$ cat src/rtl/chan_initial_sel.sv
// -----------------------------------------------------------------------------
// chan_initial_sel
//
// Channel-side sequencer for one parallel-channel initial selection. It puts
// a device address on bus-out, runs the address-out / select-out handshake
// with the control unit, sends one command byte, captures the initial status
// byte and then waits for the control unit to drop operational-in.
// Software only supplies an address and a command through start/done.
//
// Parameters
//   SETTLE_CYCLES   cycles bus-out is held stable before address-out or
//                   command-out rises (1..255)
//   TIMEOUT_CYCLES  cycles allowed in any wait state before giving up (16-bit)
//
// Ports
//   aclk, aresetn          clock, asynchronous active-low reset
//   enable                 channel enable (also drives a_operational_out)
//   start, dev_addr, cmd   request strobe with its address / command bytes
//   busy, done             transaction in progress / one-cycle completion
//   result                 0 OK, 1 NO_DEVICE, 2 ADDR_MISMATCH, 3 TIMEOUT,
//                          4 ABORTED; held until the next start
//   unit_status            status byte from the control unit
//   a_*_out / a_*_in       "A" channel bus and tag lines
// -----------------------------------------------------------------------------
module chan_initial_sel #(
  parameter int unsigned SETTLE_CYCLES  = 4,
  parameter int unsigned TIMEOUT_CYCLES = 65535
) (
  input  logic       aclk,
  input  logic       aresetn,
  input  logic       enable,
  input  logic       start,
  input  logic [7:0] dev_addr,
  input  logic [7:0] cmd,
  output logic       busy,
  output logic       done,
  output logic [2:0] result,
  output logic [7:0] unit_status,
  output logic [7:0] a_bus_out,
  input  logic [7:0] a_bus_in,
  output logic       a_operational_out,
  output logic       a_hold_out,
  output logic       a_select_out,
  output logic       a_address_out,
  output logic       a_command_out,
  output logic       a_service_out,
  output logic       a_suppress_out,
  input  logic       a_operational_in,
  input  logic       a_request_in,
  input  logic       a_select_in,
  input  logic       a_address_in,
  input  logic       a_status_in,
  input  logic       a_service_in
);

  localparam logic [15:0] SETTLE_LAST  = 16'(SETTLE_CYCLES - 1);
  localparam logic [15:0] TIMEOUT_LAST = 16'(TIMEOUT_CYCLES - 1);

  localparam logic [2:0] RES_OK       = 3'd0;
  localparam logic [2:0] RES_NODEV    = 3'd1;
  localparam logic [2:0] RES_MISMATCH = 3'd2;
  localparam logic [2:0] RES_TIMEOUT  = 3'd3;
  localparam logic [2:0] RES_ABORTED  = 3'd4;

  typedef enum logic [3:0] {
    ST_IDLE        = 4'd0,
    ST_ADDR_SETUP  = 4'd1,
    ST_WAIT_ADDR   = 4'd2,
    ST_CMD_SETUP   = 4'd3,
    ST_CMD_OUT     = 4'd4,
    ST_WAIT_STATUS = 4'd5,
    ST_ACCEPT      = 4'd6,
    ST_CLEANUP     = 4'd7,
    ST_DONE        = 4'd8
  } state_t;

  state_t      state_q,    state_d;
  logic [15:0] cnt_q,      cnt_d;
  logic [7:0]  addr_q,     addr_d;
  logic [7:0]  cmd_q,      cmd_d;
  logic        busy_q,     busy_d;
  logic        done_q,     done_d;
  logic [2:0]  result_q,   result_d;
  logic [7:0]  status_q,   status_d;
  logic [7:0]  bus_q,      bus_d;
  logic        oper_q,     oper_d;
  logic        select_q,   select_d;
  logic        address_q,  address_d;
  logic        command_q,  command_d;
  logic        service_q,  service_d;

  // Request-in and service-in play no part in an initial selection.
  logic unused_inputs;
  assign unused_inputs = a_request_in ^ a_service_in;

  logic timeout_hit;
  assign timeout_hit = (cnt_q == TIMEOUT_LAST);

  always_comb begin
    state_d   = state_q;
    cnt_d     = cnt_q + 16'd1;
    addr_d    = addr_q;
    cmd_d     = cmd_q;
    busy_d    = busy_q;
    done_d    = 1'b0;
    result_d  = result_q;
    status_d  = status_q;
    bus_d     = bus_q;
    oper_d    = enable;
    select_d  = select_q;
    address_d = address_q;
    command_d = command_q;
    service_d = service_q;

    unique case (state_q)
      ST_IDLE, ST_DONE: begin
        state_d = ST_IDLE;
        busy_d  = 1'b0;
        if (start && enable) begin
          addr_d   = dev_addr;
          cmd_d    = cmd;
          bus_d    = dev_addr;
          result_d = RES_OK;
          status_d = 8'h00;
          busy_d   = 1'b1;
          state_d  = ST_ADDR_SETUP;
        end
      end

      ST_ADDR_SETUP: begin
        if (cnt_q == SETTLE_LAST) begin
          address_d = 1'b1;
          select_d  = 1'b1;
          state_d   = ST_WAIT_ADDR;
        end
      end

      ST_WAIT_ADDR: begin
        // Select-in coming back means nobody claimed the address; it wins
        // over a simultaneous address-in.
        if (a_select_in) begin
          result_d = RES_NODEV;
          state_d  = ST_CLEANUP;
        end else if (a_operational_in && a_address_in) begin
          if (a_bus_in != addr_q) begin
            result_d = RES_MISMATCH;
            state_d  = ST_CLEANUP;
          end else begin
            address_d = 1'b0;
            bus_d     = cmd_q;
            state_d   = ST_CMD_SETUP;
          end
        end else if (timeout_hit) begin
          result_d = RES_TIMEOUT;
          state_d  = ST_CLEANUP;
        end
      end

      ST_CMD_SETUP: begin
        if (cnt_q == SETTLE_LAST) begin
          command_d = 1'b1;
          state_d   = ST_CMD_OUT;
        end
      end

      ST_CMD_OUT: begin
        if (!a_address_in) begin
          command_d = 1'b0;
          bus_d     = 8'h00;
          state_d   = ST_WAIT_STATUS;
        end else if (timeout_hit) begin
          result_d = RES_TIMEOUT;
          state_d  = ST_CLEANUP;
        end
      end

      ST_WAIT_STATUS: begin
        if (a_status_in) begin
          status_d  = a_bus_in;
          service_d = 1'b1;
          state_d   = ST_ACCEPT;
        end else if (timeout_hit) begin
          result_d = RES_TIMEOUT;
          state_d  = ST_CLEANUP;
        end
      end

      ST_ACCEPT: begin
        if (!a_status_in) begin
          service_d = 1'b0;
          result_d  = RES_OK;
          state_d   = ST_CLEANUP;
        end else if (timeout_hit) begin
          result_d = RES_TIMEOUT;
          state_d  = ST_CLEANUP;
        end
      end

      ST_CLEANUP: begin
        if (!a_operational_in) begin
          state_d = ST_DONE;
        end else if (timeout_hit) begin
          result_d = RES_TIMEOUT;
          state_d  = ST_DONE;
        end
      end

      default: begin
        state_d = ST_IDLE;
      end
    endcase

    // Losing the channel enable mid-transaction skips the operational-in
    // wait entirely.
    if (!enable && (state_q != ST_IDLE) && (state_q != ST_DONE)) begin
      result_d = RES_ABORTED;
      state_d  = ST_DONE;
    end

    // Tags and bus-out are released on the very edge that enters cleanup
    // or done, so the control unit sees them drop one cycle after its cue.
    if ((state_d == ST_CLEANUP) || (state_d == ST_DONE)) begin
      select_d  = 1'b0;
      address_d = 1'b0;
      command_d = 1'b0;
      service_d = 1'b0;
      bus_d     = 8'h00;
    end

    if ((state_d == ST_DONE) && (state_q != ST_DONE)) begin
      done_d = 1'b1;
      busy_d = 1'b0;
    end

    // Counter restarts on every state entry and is meaningless at rest.
    if ((state_d != state_q) || (state_q == ST_IDLE)) begin
      cnt_d = 16'd0;
    end
  end

  always_ff @(posedge aclk or negedge aresetn) begin
    if (!aresetn) begin
      state_q   <= ST_IDLE;
      cnt_q     <= 16'd0;
      addr_q    <= 8'h00;
      cmd_q     <= 8'h00;
      busy_q    <= 1'b0;
      done_q    <= 1'b0;
      result_q  <= 3'd0;
      status_q  <= 8'h00;
      bus_q     <= 8'h00;
      oper_q    <= 1'b0;
      select_q  <= 1'b0;
      address_q <= 1'b0;
      command_q <= 1'b0;
      service_q <= 1'b0;
    end else begin
      state_q   <= state_d;
      cnt_q     <= cnt_d;
      addr_q    <= addr_d;
      cmd_q     <= cmd_d;
      busy_q    <= busy_d;
      done_q    <= done_d;
      result_q  <= result_d;
      status_q  <= status_d;
      bus_q     <= bus_d;
      oper_q    <= oper_d;
      select_q  <= select_d;
      address_q <= address_d;
      command_q <= command_d;
      service_q <= service_d;
    end
  end

  assign busy              = busy_q;
  assign done              = done_q;
  assign result            = result_q;
  assign unit_status       = status_q;
  assign a_bus_out         = bus_q;
  assign a_operational_out = oper_q;
  assign a_select_out      = select_q;
  assign a_hold_out        = select_q;
  assign a_address_out     = address_q;
  assign a_command_out     = command_q;
  assign a_service_out     = service_q;
  assign a_suppress_out    = 1'b0;

endmodule
$ cat config.mk
export PLATFORM = ihp-sg13g2
export DESIGN_NAME = chan_initial_sel
export DESIGN_NICKNAME = d
export VERILOG_FILES = /design/src/rtl/chan_initial_sel.sv
export SDC_FILE = /design/constraint.sdc
export NUM_CORES = 1
export LEC_CHECK = 0
export ABC_CLOCK_PERIOD_IN_PS = 1700
export BUFFER_PORTS_ARGS = -buffer_cell sg13g2_buf_2
export CAP_MARGIN = 20
export CORE_AREA = 35 35 131 158
export DETAILED_ROUTE_END_ITERATION = 12
export DIE_AREA = 0 0 166 193
export GPL_TIMING_DRIVEN = 0
export MAX_ROUTING_LAYER = Metal4
export PLACE_DENSITY = 0.74
export SKIP_CTS_REPAIR_TIMING = 1
export SLEW_MARGIN = 20
export SYNTH_ARGS = -nofsm -noshare
export SYNTH_HDL_FRONTEND = slang
export SYNTH_SLANG_ARGS = --single-unit
$ cat constraint.sdc
create_clock -name aclk -period 1.7 [get_ports aclk]
set_input_delay 0.34 -clock aclk [delete_from_list [all_inputs] [get_ports aclk]]
set_output_delay 0.34 -clock aclk [all_outputs]
set_load 0.005 [all_outputs]
**Word-level counts from Yosys, hierarchy flattened**

Cells that the tools add are included.

- Flip-flop bits (word level): 62
- Bits of input ports: 34
- Output and inout port bits: 28
- Logic and storage cells: 129

- Add/subtract/negate cells: 1
- Eq/ne operators: 31
- Multiplexer cells: 55
- Reduce and logical (&&, ||, !) cells: 28

Operator list:

| cell | number |
|---|---|
| two-way mux 8 bit | 8 |
| two-way mux 4 bit | 11 |
| inequality test 3 bit, second input constant | 13 |
| two-way mux 3 bit | 11 |
| one-hot mux 4 bit (8 select lines) | 1 |
| one-hot mux 8 bit (3 select lines) | 1 |
| == test 4 x 3 -> 1 bit, second input constant | 5 |
| one-hot mux 3 bit (6 select lines) | 1 |
| two-way mux 1 bit | 17 |
| adder 16 x 1 -> 16 bit, second input constant | 1 |
| == test 16 bit, second input constant | 1 |
| == test 16 x 2 -> 1 bit, second input constant | 1 |
| two-way mux 16 bit | 1 |
| one-hot mux 8 bit (2 select lines) | 1 |
| AND reduction 6 bit | 2 |
| AND reduction 3 bit | 3 |
| nonzero test 3 bit | 3 |
| == test 4 x 2 -> 1 bit, second input constant | 2 |
| == test 4 bit, second input constant | 2 |
| inequality test 8 bit | 1 |
| nonzero test 2 bit | 4 |
| nonzero test 4 bit | 2 |
| nonzero test 7 bit | 1 |
| one-hot mux 1 bit (2 select lines) | 3 |
| 12 further kinds | 19 |

**Logic depth before layout (Yosys ltp)**

Gate-level depths: netlist of run 1.

- Word-level depth: 10
- Depth in mapped cells: 11

**Worst setup path before layout of run 1**

No wires, ideal clock.

- Kind: register -> register
- Start point: reg cnt_q[6]
- End point: reg cnt_q[8]
- Setup time: 127 ps
- Arrival: 1,369 ps
- Required time: 1,573 ps
- Setup slack: 204 ps
- Cell stages (with the launch flop): 10
- Cells stage by stage: dfrbpq_1 > and4_1 > nand4_1 > o21ai_1 > nand3_1 > o21ai_1 > nand4_1 > buf_4 > buf_16 > nor3_2

- Word-level cells in the longest chain between the ends: 9

RTL lines:

| element | line | text |
|---|---|---|
| start: declaration | 78 | `logic [15:0] cnt_q, cnt_d;` |
| start signal: assignment | 259 | `cnt_q <= cnt_d;` |
| == test 16 bit | 97 | `assign timeout_hit = (cnt_q == TIMEOUT_LAST);` |
| two-way mux 4 bit | - |  |
| two-way mux 4 bit | 144 | `end else if (a_operational_in && a_address_in) begin` |
| two-way mux 4 bit | 141 | `if (a_select_in) begin` |
| one-hot mux 4 bit (8 select lines) | 115 | `unique case (state_q)` |
| two-way mux 4 bit | 215 | `if (!enable && (state_q != ST_IDLE) && (state_q != ST_DONE)) begin` |
| inequality test 4 bit | 236 | `if ((state_d != state_q) \|\| (state_q == ST_IDLE)) begin` |
| logical OR 1 bit | 236 |  |
| two-way mux 16 bit (*) | 236 |  |
| via cnt_d[8] | 78 |  |

The timed path passes the listed nets; every way through them passes the cells marked *.
A chain may end at the register's enable or synchronous reset.

**Final worst setup path of run 1**

- Start point: reg cnt_q[12]
- End point: reg cnt_q[7]

- Word-level cells in the longest chain between the ends: 9

RTL lines:

| element | line |
|---|---|
| == test 16 bit | 97 |
| two-way mux 4 bit | - |
| two-way mux 4 bit | 144 |
| two-way mux 4 bit | 141 |
| one-hot mux 4 bit (8 select lines) (*) | 115 |
| two-way mux 4 bit (*) | 215 |
| inequality test 4 bit (*) | 236 |
| logical OR 1 bit (*) | 236 |
| two-way mux 16 bit (*) | 236 |
| via cnt_d[7] | 78 |

Marks and branches as above.

==> flow_summary.toml, run 1 <==
[cts]
clock_latency_ns = 0.33
path_clk_slew_ns = 0.03
cts_buffer_depth = 2
clkSinkCount = 61
cts_tree = "done"
cts_buffers = 17
htree_num_levels = 4
cts_root_buf = "buf_4"

[sta]
post-route-period-util_pct = 100
rsz0062_at_grt = "true"
relSlewSlack_pct = 89.3
finalCriticalPeriod_ns = 1.71
max_freq_mhz = 586
maxSlewViolCount = 0
tightest_slew_ns = 0.268
clock_skew_ns = 0.00464
setup_viol = 2
drv_fanout = 1
finalHoldViolations = 0
timing.final.ws_setup_ns = -0.00750

[power_and_ir_drop]
ir_drop_v = 0.00631
p_leak_nw = 273
total_power_w = 0.00481
p_per_area_mw_per_mm2 = 625

[status]
status = "finished, violations left"
violations = "max-fanout violations, negative setup slack"

[floorplan]
die_h_um = 193
rows = 31
coreArea_mm2 = 0.0112
die_x_um = 166
tap_cells = 0
die_area_mm2 = 0.0320
io_pins = 62
start_util_pct = 54.3

[setup_path]
required_ns = 1.90
critPathCaptureType = "flip-flop"
critPathMaxFanout = 8
cp_slowest_cell = "dfrbpq_2"
critPathLaunchType = "flip-flop"
path_class = "flip-flop to flip-flop"
crit_chain = "and4_1 -> nand4_1 -> buf_2 -> buf_1 -> o21ai_1 -> nand3_1 -> o21ai_1 -> nand4_1 -> buf_4 -> buf_16 -> buf_8 -> nor3_2"
r2r_cells = 12
cp.arrival_ns = 1.91
max_stage_delay_ns = 0.21

[logic_synthesis]
yosysWarningCount = 1
synth_xor_xnor_area_share_pct = 5.73
yosys-top-cells-area = "dfrbpq_1, mux2_1, nand2_1, a21oi_1, xnor2_1"
synth_most_common_cell = "dfrbpq_1"
syn-cell-area_mm2 = 0.00608
synth_compound_area_share_pct = 9.18
syn_area_per_cell_um2 = 17.2
ys_seq_elements = 61
synth_cell_types = 34
synth_comb_area_leader = "simple AND/OR/NAND/NOR gates"
synth_ff_type = "dfrbpq_1"
synth_top_area_share_pct = 49.1
ys_top_cells_by_count = "dfrbpq_1, nand2_1, a21oi_1"
netlist_instances = 353
yosysTopAreaCell = "dfrbpq_1"
synthSimpleGateAreaFrac_pct = 25.8
ys_seq_area_share_pct = 49.1
synthMuxAreaShare_pct = 5.07
syn_nets = 387

[place]
placed_cells = 438
place_area_mm2 = 0.00680
dp.final_hpwl_um = 10800
gp_congestion = 0.662
port_buffers = 58
pre_cts_ws_ns = -0.466

[finish]
design_area_mm2 = 0.00769
fillers = 518
antenna-diode-count = 0
nNetsFinal = 521
finalNonFillerCells = 488
syn_to_final_growth_pct = 26.5
drive_gt1_share_pct = 28.3

[grt]
grt_max_degree = 17
antenna_found_initial = 0
grtUsageTotal_pct = 8.09
grt.overflow.total = 0
grt_pass1_vias = 3011
grt_pass1_wl_um = 20900

[drt]
vias = 3100
drt_pass1_iterations = 4
wl_metal2_um = 7810
drtIter0Drc = 185
viasPerCell = 6.35
wl_per_cell_um = 29.1
antenna_left = 0
drc = 0
drt-total-wl_um = 14200
wl_metal4_um = 665
wl_metal3_um = 5710
routed.top_layer = "Metal4"

[min_path]
whs_path_depth = 1
hold_class = "primary input to flip-flop"

[run]
drv_cap = 0
==> cell type report <==
| cell class | count | area [µm²] | share of cell area (%) |
|---|---|---|---|
| buffer | 22 | 259 | 3.37 |
| clock buffer | 17 | 392 | 5.10 |
| clock inverter | 3 | 16.3 | 0.212 |
| inverter | 7 | 38.1 | 0.495 |
| multi-input combinational | 259 | 2860 | 37.2 |
| sequential | 61 | 3010 | 39.2 |
| tie | 1 | 7.26 | 0.0944 |
| timing repair buffer | 118 | 1100 | 14.3 |
==> kinds of logic (layout without fill, tap and decap cells) <==
kind of cell,after synthesis,count (layout)
compound gates,57,57
mux,17,17
buf+inv,32,167
flops,61,61
simple gates,161,161
other cells,1,1
xor+xnor,24,24
==> cells in the final DEF, fill, tap and decap left out, types with 5 or more instances in the layout <==
cell      instances
inv_1            10
buf_2            68
and2_1           10
and4_1            5
nand3_1          12
xnor2_1          13
nor3_1           18
nand2_1          36
a22oi_1          11
nand4_1           9
o21ai_1          18
buf_4             6
buf_1            57
nor3_2           12
buf_8            25
dfrbpq_2         13
xor2_1           11
nor2_1           18
dfrbpq_1         48
mux2_1           17
a21oi_1          20
or3_1            12
==> stage by stage <==
stage	hold slack [ns]	util [%]	setup TNS, ns
6_report	0.143	68.7	-0.0132
5_1_grt	0.124	68.7	-1.60
4_1_cts	0.130	64.4	-5.95
3_5_place_dp	0.276	60.8	-9.41
3_3_place_gp	0.271	59.0	-2.49
2_1_floorplan	0.269	-	0
==> power by group <==
part	total, W	internal, W	switching, W
Sequential	0.00250	0.00238	0.000121
Clock	0.00113	0.000713	0.000413
Combinational	0.00118	0.000635	0.000549
Total	0.00481	0.00372	0.00108
==> flip-flops by register name, indices dropped and copies added, names as in the netlist, 3 cells and up <==
name and flops:
cmd_q 8, a_bus_out 8, unit_status 8, cnt_q 16
state_q 3, result 3, addr_q 8
==> final timing paths <==
check                                from  slack, ns           endpoint
max                             cnt_q[12]     -0.008           cnt_q[7]
min                                enable       0.14  a_operational_out
max reg2reg                     cnt_q[12]     -0.008           cnt_q[7]
min reg2reg                unit_status[2]       0.28     unit_status[2]
max in group asynchronous         aresetn       0.78       a_bus_out[0]
min in group asynchronous         aresetn       0.36           cmd_q[5]
==> routing by layer <==
layer	GRT usage, %	up-vias
Metal2	15.5	1438
Metal3	8.62	94
Metal1	-	1568
Metal4	0	0
Metal5	-	-
==> worst max-delay path: cells and delay by family, from the launching register on <==
family / cells / cell delay [ns]
and+or+nand+nor: 5 / 0.62
buffers and inverters: 5 / 0.48
AOI/OAI and AO/OA: 2 / 0.27
DFF: 1 / 0.21
No activity file was read; power rests on OpenSTA's default activity.
==> run 2: changes to the inputs <==
--- a/config.mk
+++ b/config.mk
@@ -8,12 +8,12 @@
 export ABC_CLOCK_PERIOD_IN_PS = 1700
 export BUFFER_PORTS_ARGS = -buffer_cell sg13g2_buf_2
 export CAP_MARGIN = 20
-export CORE_AREA = 35 35 131 158
+export CORE_AREA = 35 35 138 151
 export DETAILED_ROUTE_END_ITERATION = 12
-export DIE_AREA = 0 0 166 193
+export DIE_AREA = 0 0 173 186
 export GPL_TIMING_DRIVEN = 0
 export MAX_ROUTING_LAYER = Metal4
-export PLACE_DENSITY = 0.74
+export PLACE_DENSITY = 0.73
 export SKIP_CTS_REPAIR_TIMING = 1
 export SLEW_MARGIN = 20
 export SYNTH_ARGS = -nofsm -noshare
==> flow_summary.toml, run 2 (synthesis results as in run 1) <==
[finish]
mostFrequentLayoutCells = "buf_2, buf_1, dfrbpq_1"
antenna-diode-count = 0
layout_commonest_cell = "buf_2"
design_area_mm2 = 0.00772
nNetsFinal = 526
max_flop_register = "cnt_q"
largest_reg_flops = 16
syn_to_final_growth_pct = 26.9
drive_gt1_share_pct = 27.2

[drt]
drc = 0
drt-total-wl_um = 14400
wl_metal2_um = 7330
wl_metal3_um = 6060
drtIter0Drc = 196
viasPerCell = 6.36
drt_pass1_iterations = 4
antenna_left = 0
vias = 3137
wl_metal4_um = 968
wl_per_cell_um = 29.1

[sta]
post-route-period-util_pct = 98.7
rsz0062_at_grt = "true"
finalCriticalPeriod_ns = 1.68
finalHoldViolations = 0
clock_skew_ns = 0.00437
drv_fanout = 1
max_freq_mhz = 596
maxSlewViolCount = 0
relSlewSlack_pct = 90.3
fin_setup_tns_ns = 0
tightest_slew_ns = 0.242
setup_viol = 0

[cts]
htree_num_levels = 4
clock_latency_ns = 0.33
path_clk_slew_ns = 0.03
cts_tree = "done"
cts_buffers = 17
cts_root_buf = "buf_4"
cts_buffer_depth = 2
clkSinkCount = 61

[setup_path]
critPathMaxFanout = 8
critPathCaptureType = "flip-flop"
critPathLaunchType = "flip-flop"
path_class = "flip-flop to flip-flop"
cp.arrival_ns = 1.88
required_ns = 1.90

[floorplan]
rows = 29
tap_cells = 0
die_x_um = 173
die_area_mm2 = 0.0322
start_util_pct = 54.0
coreArea_mm2 = 0.0113
io_pins = 62
die_h_um = 186

[power_and_ir_drop]
p_per_area_mw_per_mm2 = 623
share_seq_of_total_power_pct = 51.8
p_leak_nw = 271
ir_drop_v = 0.0152
combPwrFrac_pct = 24.8
switching_share_pct = 22.7
power_frac_clock_pct = 23.3
cellInternalPower_w = 0.00371
power_switching_w = 0.00109

[place]
place_area_mm2 = 0.00680
dp.final_hpwl_um = 11000
gp_congestion = 0.656
port_buffers = 58

[status]
violations = "max-fanout violations"
status = "finished, violations left"

[grt]
grt_max_degree = 17
grtUsageTotal_pct = 8.07
grt_pass1_vias = 3012
antenna_found_initial = 0
grt.overflow.total = 0
grt_pass1_wl_um = 20900

[min_path]
hold_class = "primary input to flip-flop"

[run]
drv_cap = 0
-- run 2: changes by cell type in the layout (fill, tap and decap cells not counted), sizes merged --
cell,previous run,this run
buf,157,162
-- run 2: layout make-up --
type	instances	area, µm²
fillers	541	3540
flip-flops and latches	61	3000
multi-input cells	259	2860
repair buffers	123	1160
clock buffers	17	392
plain buffers	22	240
inverters	7	38.1
clock inverters	3	16.3
tie cells	1	7.26
-- run 2: path summary, 6_finish.rpt --
kind | from | end | slack (ns) | cells after the start
min in group asynchronous | aresetn | cmd_q[7] | 0.47 | 3
min | enable | a_operational_out | 0.15 | 1
min reg2reg | unit_status[6] | unit_status[6] | 0.28 | 2
max | cnt_q[13] | cnt_q[7] | 0.02 | 12
max in group asynchronous | aresetn | a_hold_out | 0.83 | 4
max reg2reg | cnt_q[13] | cnt_q[7] | 0.02 | 12
-- run 2: stage by stage --
stage	utilization [%]	worst slack [ns]	std cells	hold WS, ns	total power [W]
global placement	58.7	-0.166	411	0.270	0.00345
CTS	64.1	-0.463	458	0.129	0.00465
finish	68.5	0.0225	493	0.150	0.00481
global route	68.5	-0.0944	493	0.126	0.00502
floorplan	-	0.204	353	0.269	0.00315
detailed placement	60.4	-0.521	438	0.275	0.00352
-- run 2: power groups by stage --
stage / Clock [W] / Sequential [W] / Combinational (W)
floorplan: 0 / 0.00248 / 0.000665
global placement: 0 / 0.00250 / 0.000942
detailed placement: 0 / 0.00251 / 0.00100
CTS: 0.00114 / 0.00249 / 0.00101
global route: 0.00121 / 0.00252 / 0.00129
finish: 0.00112 / 0.00249 / 0.00119
-- run 2: critical path: stages, from the launching register on --
cell      delay, ns
dfrbpq_2       0.20
and4_1         0.16
nand4_1        0.15
buf_1          0.12
buf_1          0.08
or4_1          0.20
and3_1         0.11
nand2_1        0.05
a221oi_1       0.09
buf_2          0.13
buf_8          0.09
buf_8          0.09
nor3_2         0.09
-- run 2: metal layers --
| layer | track usage (%) | part of all wire, % |
|---|---|---|
| Metal2 | 14.8 | 51 |
| Metal3 | 8.89 | 42 |
| Metal4 | 0.249 | 6.7 |
| Metal5 | - | 0 |
==> run 3: changes to the inputs <==
==> constraint.sdc (replaced) <==
create_clock -name aclk -period 1.7 [get_ports aclk]
set_input_delay 0.17 -clock aclk [delete_from_list [all_inputs] [get_ports aclk]]
set_output_delay 0.17 -clock aclk [all_outputs]
set_load 0.005 [all_outputs]
==> flow_summary.toml, run 3 (synthesis results as in run 1) <==
[setup_path]
critPathCaptureType = "flip-flop"
critPathLaunchType = "flip-flop"
r2r_cells = 12
cp.arrival_ns = 1.88
r2r-end = "cnt_q[7]"
r2r_slack_ns = 0.02
required_ns = 1.90
path_class = "flip-flop to flip-flop"
critPathMaxFanout = 8
r2r_start = "cnt_q[13]"

[finish]
nNetsFinal = 529
mostFrequentLayoutCells = "buf_2, buf_1, dfrbpq_1"
max_flop_register = "cnt_q"
finalNonFillerCells = 496
fillers = 537
drive_gt1_share_pct = 27.0
largest_reg_flops = 16
multiInputGateArea_mm2 = 0.00286
antenna-diode-count = 0
layout_commonest_cell = "buf_2"
syn_to_final_growth_pct = 27.7
regArea_mm2 = 0.00300

[floorplan]
io_pins = 62
rows = 29
start_util_pct = 54.0
die_area_mm2 = 0.0322
tap_cells = 0
die_x_um = 173
coreArea_mm2 = 0.0113
die_h_um = 186

[status]
status = "finished, violations left"
violations = "max-fanout violations"

[grt]
grt_pass1_wl_um = 20900
grt_pass1_vias = 3012
grtUsageTotal_pct = 8.07
grtUsagemetal4_pct = 0.249
top_usage_layer = "Metal2"
grt_use_metal2_pct = 14.8
antenna_found_initial = 0
grtUsagemetal3_pct = 8.89
grt_max_degree = 17
grt.overflow.total = 0

[drt]
wl_per_cell_um = 29.0
viasPerCell = 6.36
drtIter0Drc = 207
vias = 3154
antenna_left = 0
drt-total-wl_um = 14400
drc = 0
drt_pass1_iterations = 4

[min_path]
holdPathEnd = "unit_status[6]"
hold_class = "primary input to flip-flop"
whs_path_depth = 3
holdCritStartpoint = "a_bus_in[6]"

[cts]
cts_buffer_depth = 2
cts_tree = "done"
clkSinkCount = 61
path_clk_slew_ns = 0.03
cts_root_buf = "buf_4"
htree_num_levels = 4
clock_latency_ns = 0.33
cts_buffers = 17

[run]
drv_cap = 0

[place]
dp.final_hpwl_um = 11000
placed_cells = 438
port_buffers = 58
gp_congestion = 0.656

[sta]
fin_setup_tns_ns = 0
max_freq_mhz = 596
drv_fanout = 1
finalHoldViolations = 0
finalCriticalPeriod_ns = 1.68
post-route-period-util_pct = 98.7
whs_ns = 0.0195
clock_skew_ns = 0.00440
relSlewSlack_pct = 90.3
tightest_slew_ns = 0.244
rsz0062_at_grt = "true"
setup_viol = 0
maxSlewViolCount = 0

[power_and_ir_drop]
ir_drop_v = 0.0152
total_power_w = 0.00482
p_leak_nw = 269
p_per_area_mw_per_mm2 = 620
[run 3: changes by cell type in the layout (fill, tap and decap cells not counted)]
cell and delta:
dlygate4sd3_1 +3
[run 3: worst max path at each step]
stage	startpoint	endpoint	slack, ns
after global routing	cnt_q[15]	cnt_q[11]	-0.09
after CTS	state_q[1]	cnt_q[11]	-0.46
after detailed placement	state_q[1]	cnt_q[13]	-0.45
after global placement	cnt_q[5]	a_hold_out	-0.08
final	cnt_q[13]	cnt_q[7]	0.02
after floorplan	cnt_q[6]	cnt_q[8]	0.20
[run 3: where the power goes]
part	internal [W]	switching (W)
combinational	0.000632	0.000567
sequential	0.00237	0.000120
clock	0.000713	0.000411
[run 3: cell type report]
cell class | instances | share of cell area (%)
Sequential cell | 61 | 38.7
Multi-Input combinational cell | 259 | 36.9
Timing Repair Buffer | 126 | 15.6
Clock buffer | 17 | 5.05
Buffer | 22 | 3.08
Inverter | 7 | 0.491
Clock inverter | 3 | 0.210
Tie cell | 1 | 0.0934
[run 3: critical path: stages (launching register included)]
cell and delay, ns:
dfrbpq_2 0.20, and4_1 0.16, nand4_1 0.15, buf_1 0.12
buf_1 0.08, or4_1 0.20, and3_1 0.11, nand2_1 0.05
a221oi_1 0.09, buf_2 0.13, buf_8 0.09, buf_8 0.09
nor3_2 0.09
[run 3: per-stage QoR]
step / util (%) / setup WS [ns] / area, µm²
2_1_floorplan: - / 0.204 / 6080
3_3_place_gp: 58.7 / -0.0807 / 6610
3_5_place_dp: 60.4 / -0.449 / 6800
4_1_cts: 64.1 / -0.463 / 7210
5_1_grt: 69.0 / -0.0944 / 7770
6_report: 69.0 / 0.0215 / 7770
[run 3: layer usage]
| metal | up-vias | wire (µm) |
|---|---|---|
| Metal5 | - | 0 |
| Metal4 | 0 | 881 |
| Metal3 | 124 | 6080 |
| Metal2 | 1447 | 7420 |
| Metal1 | 1583 | - |
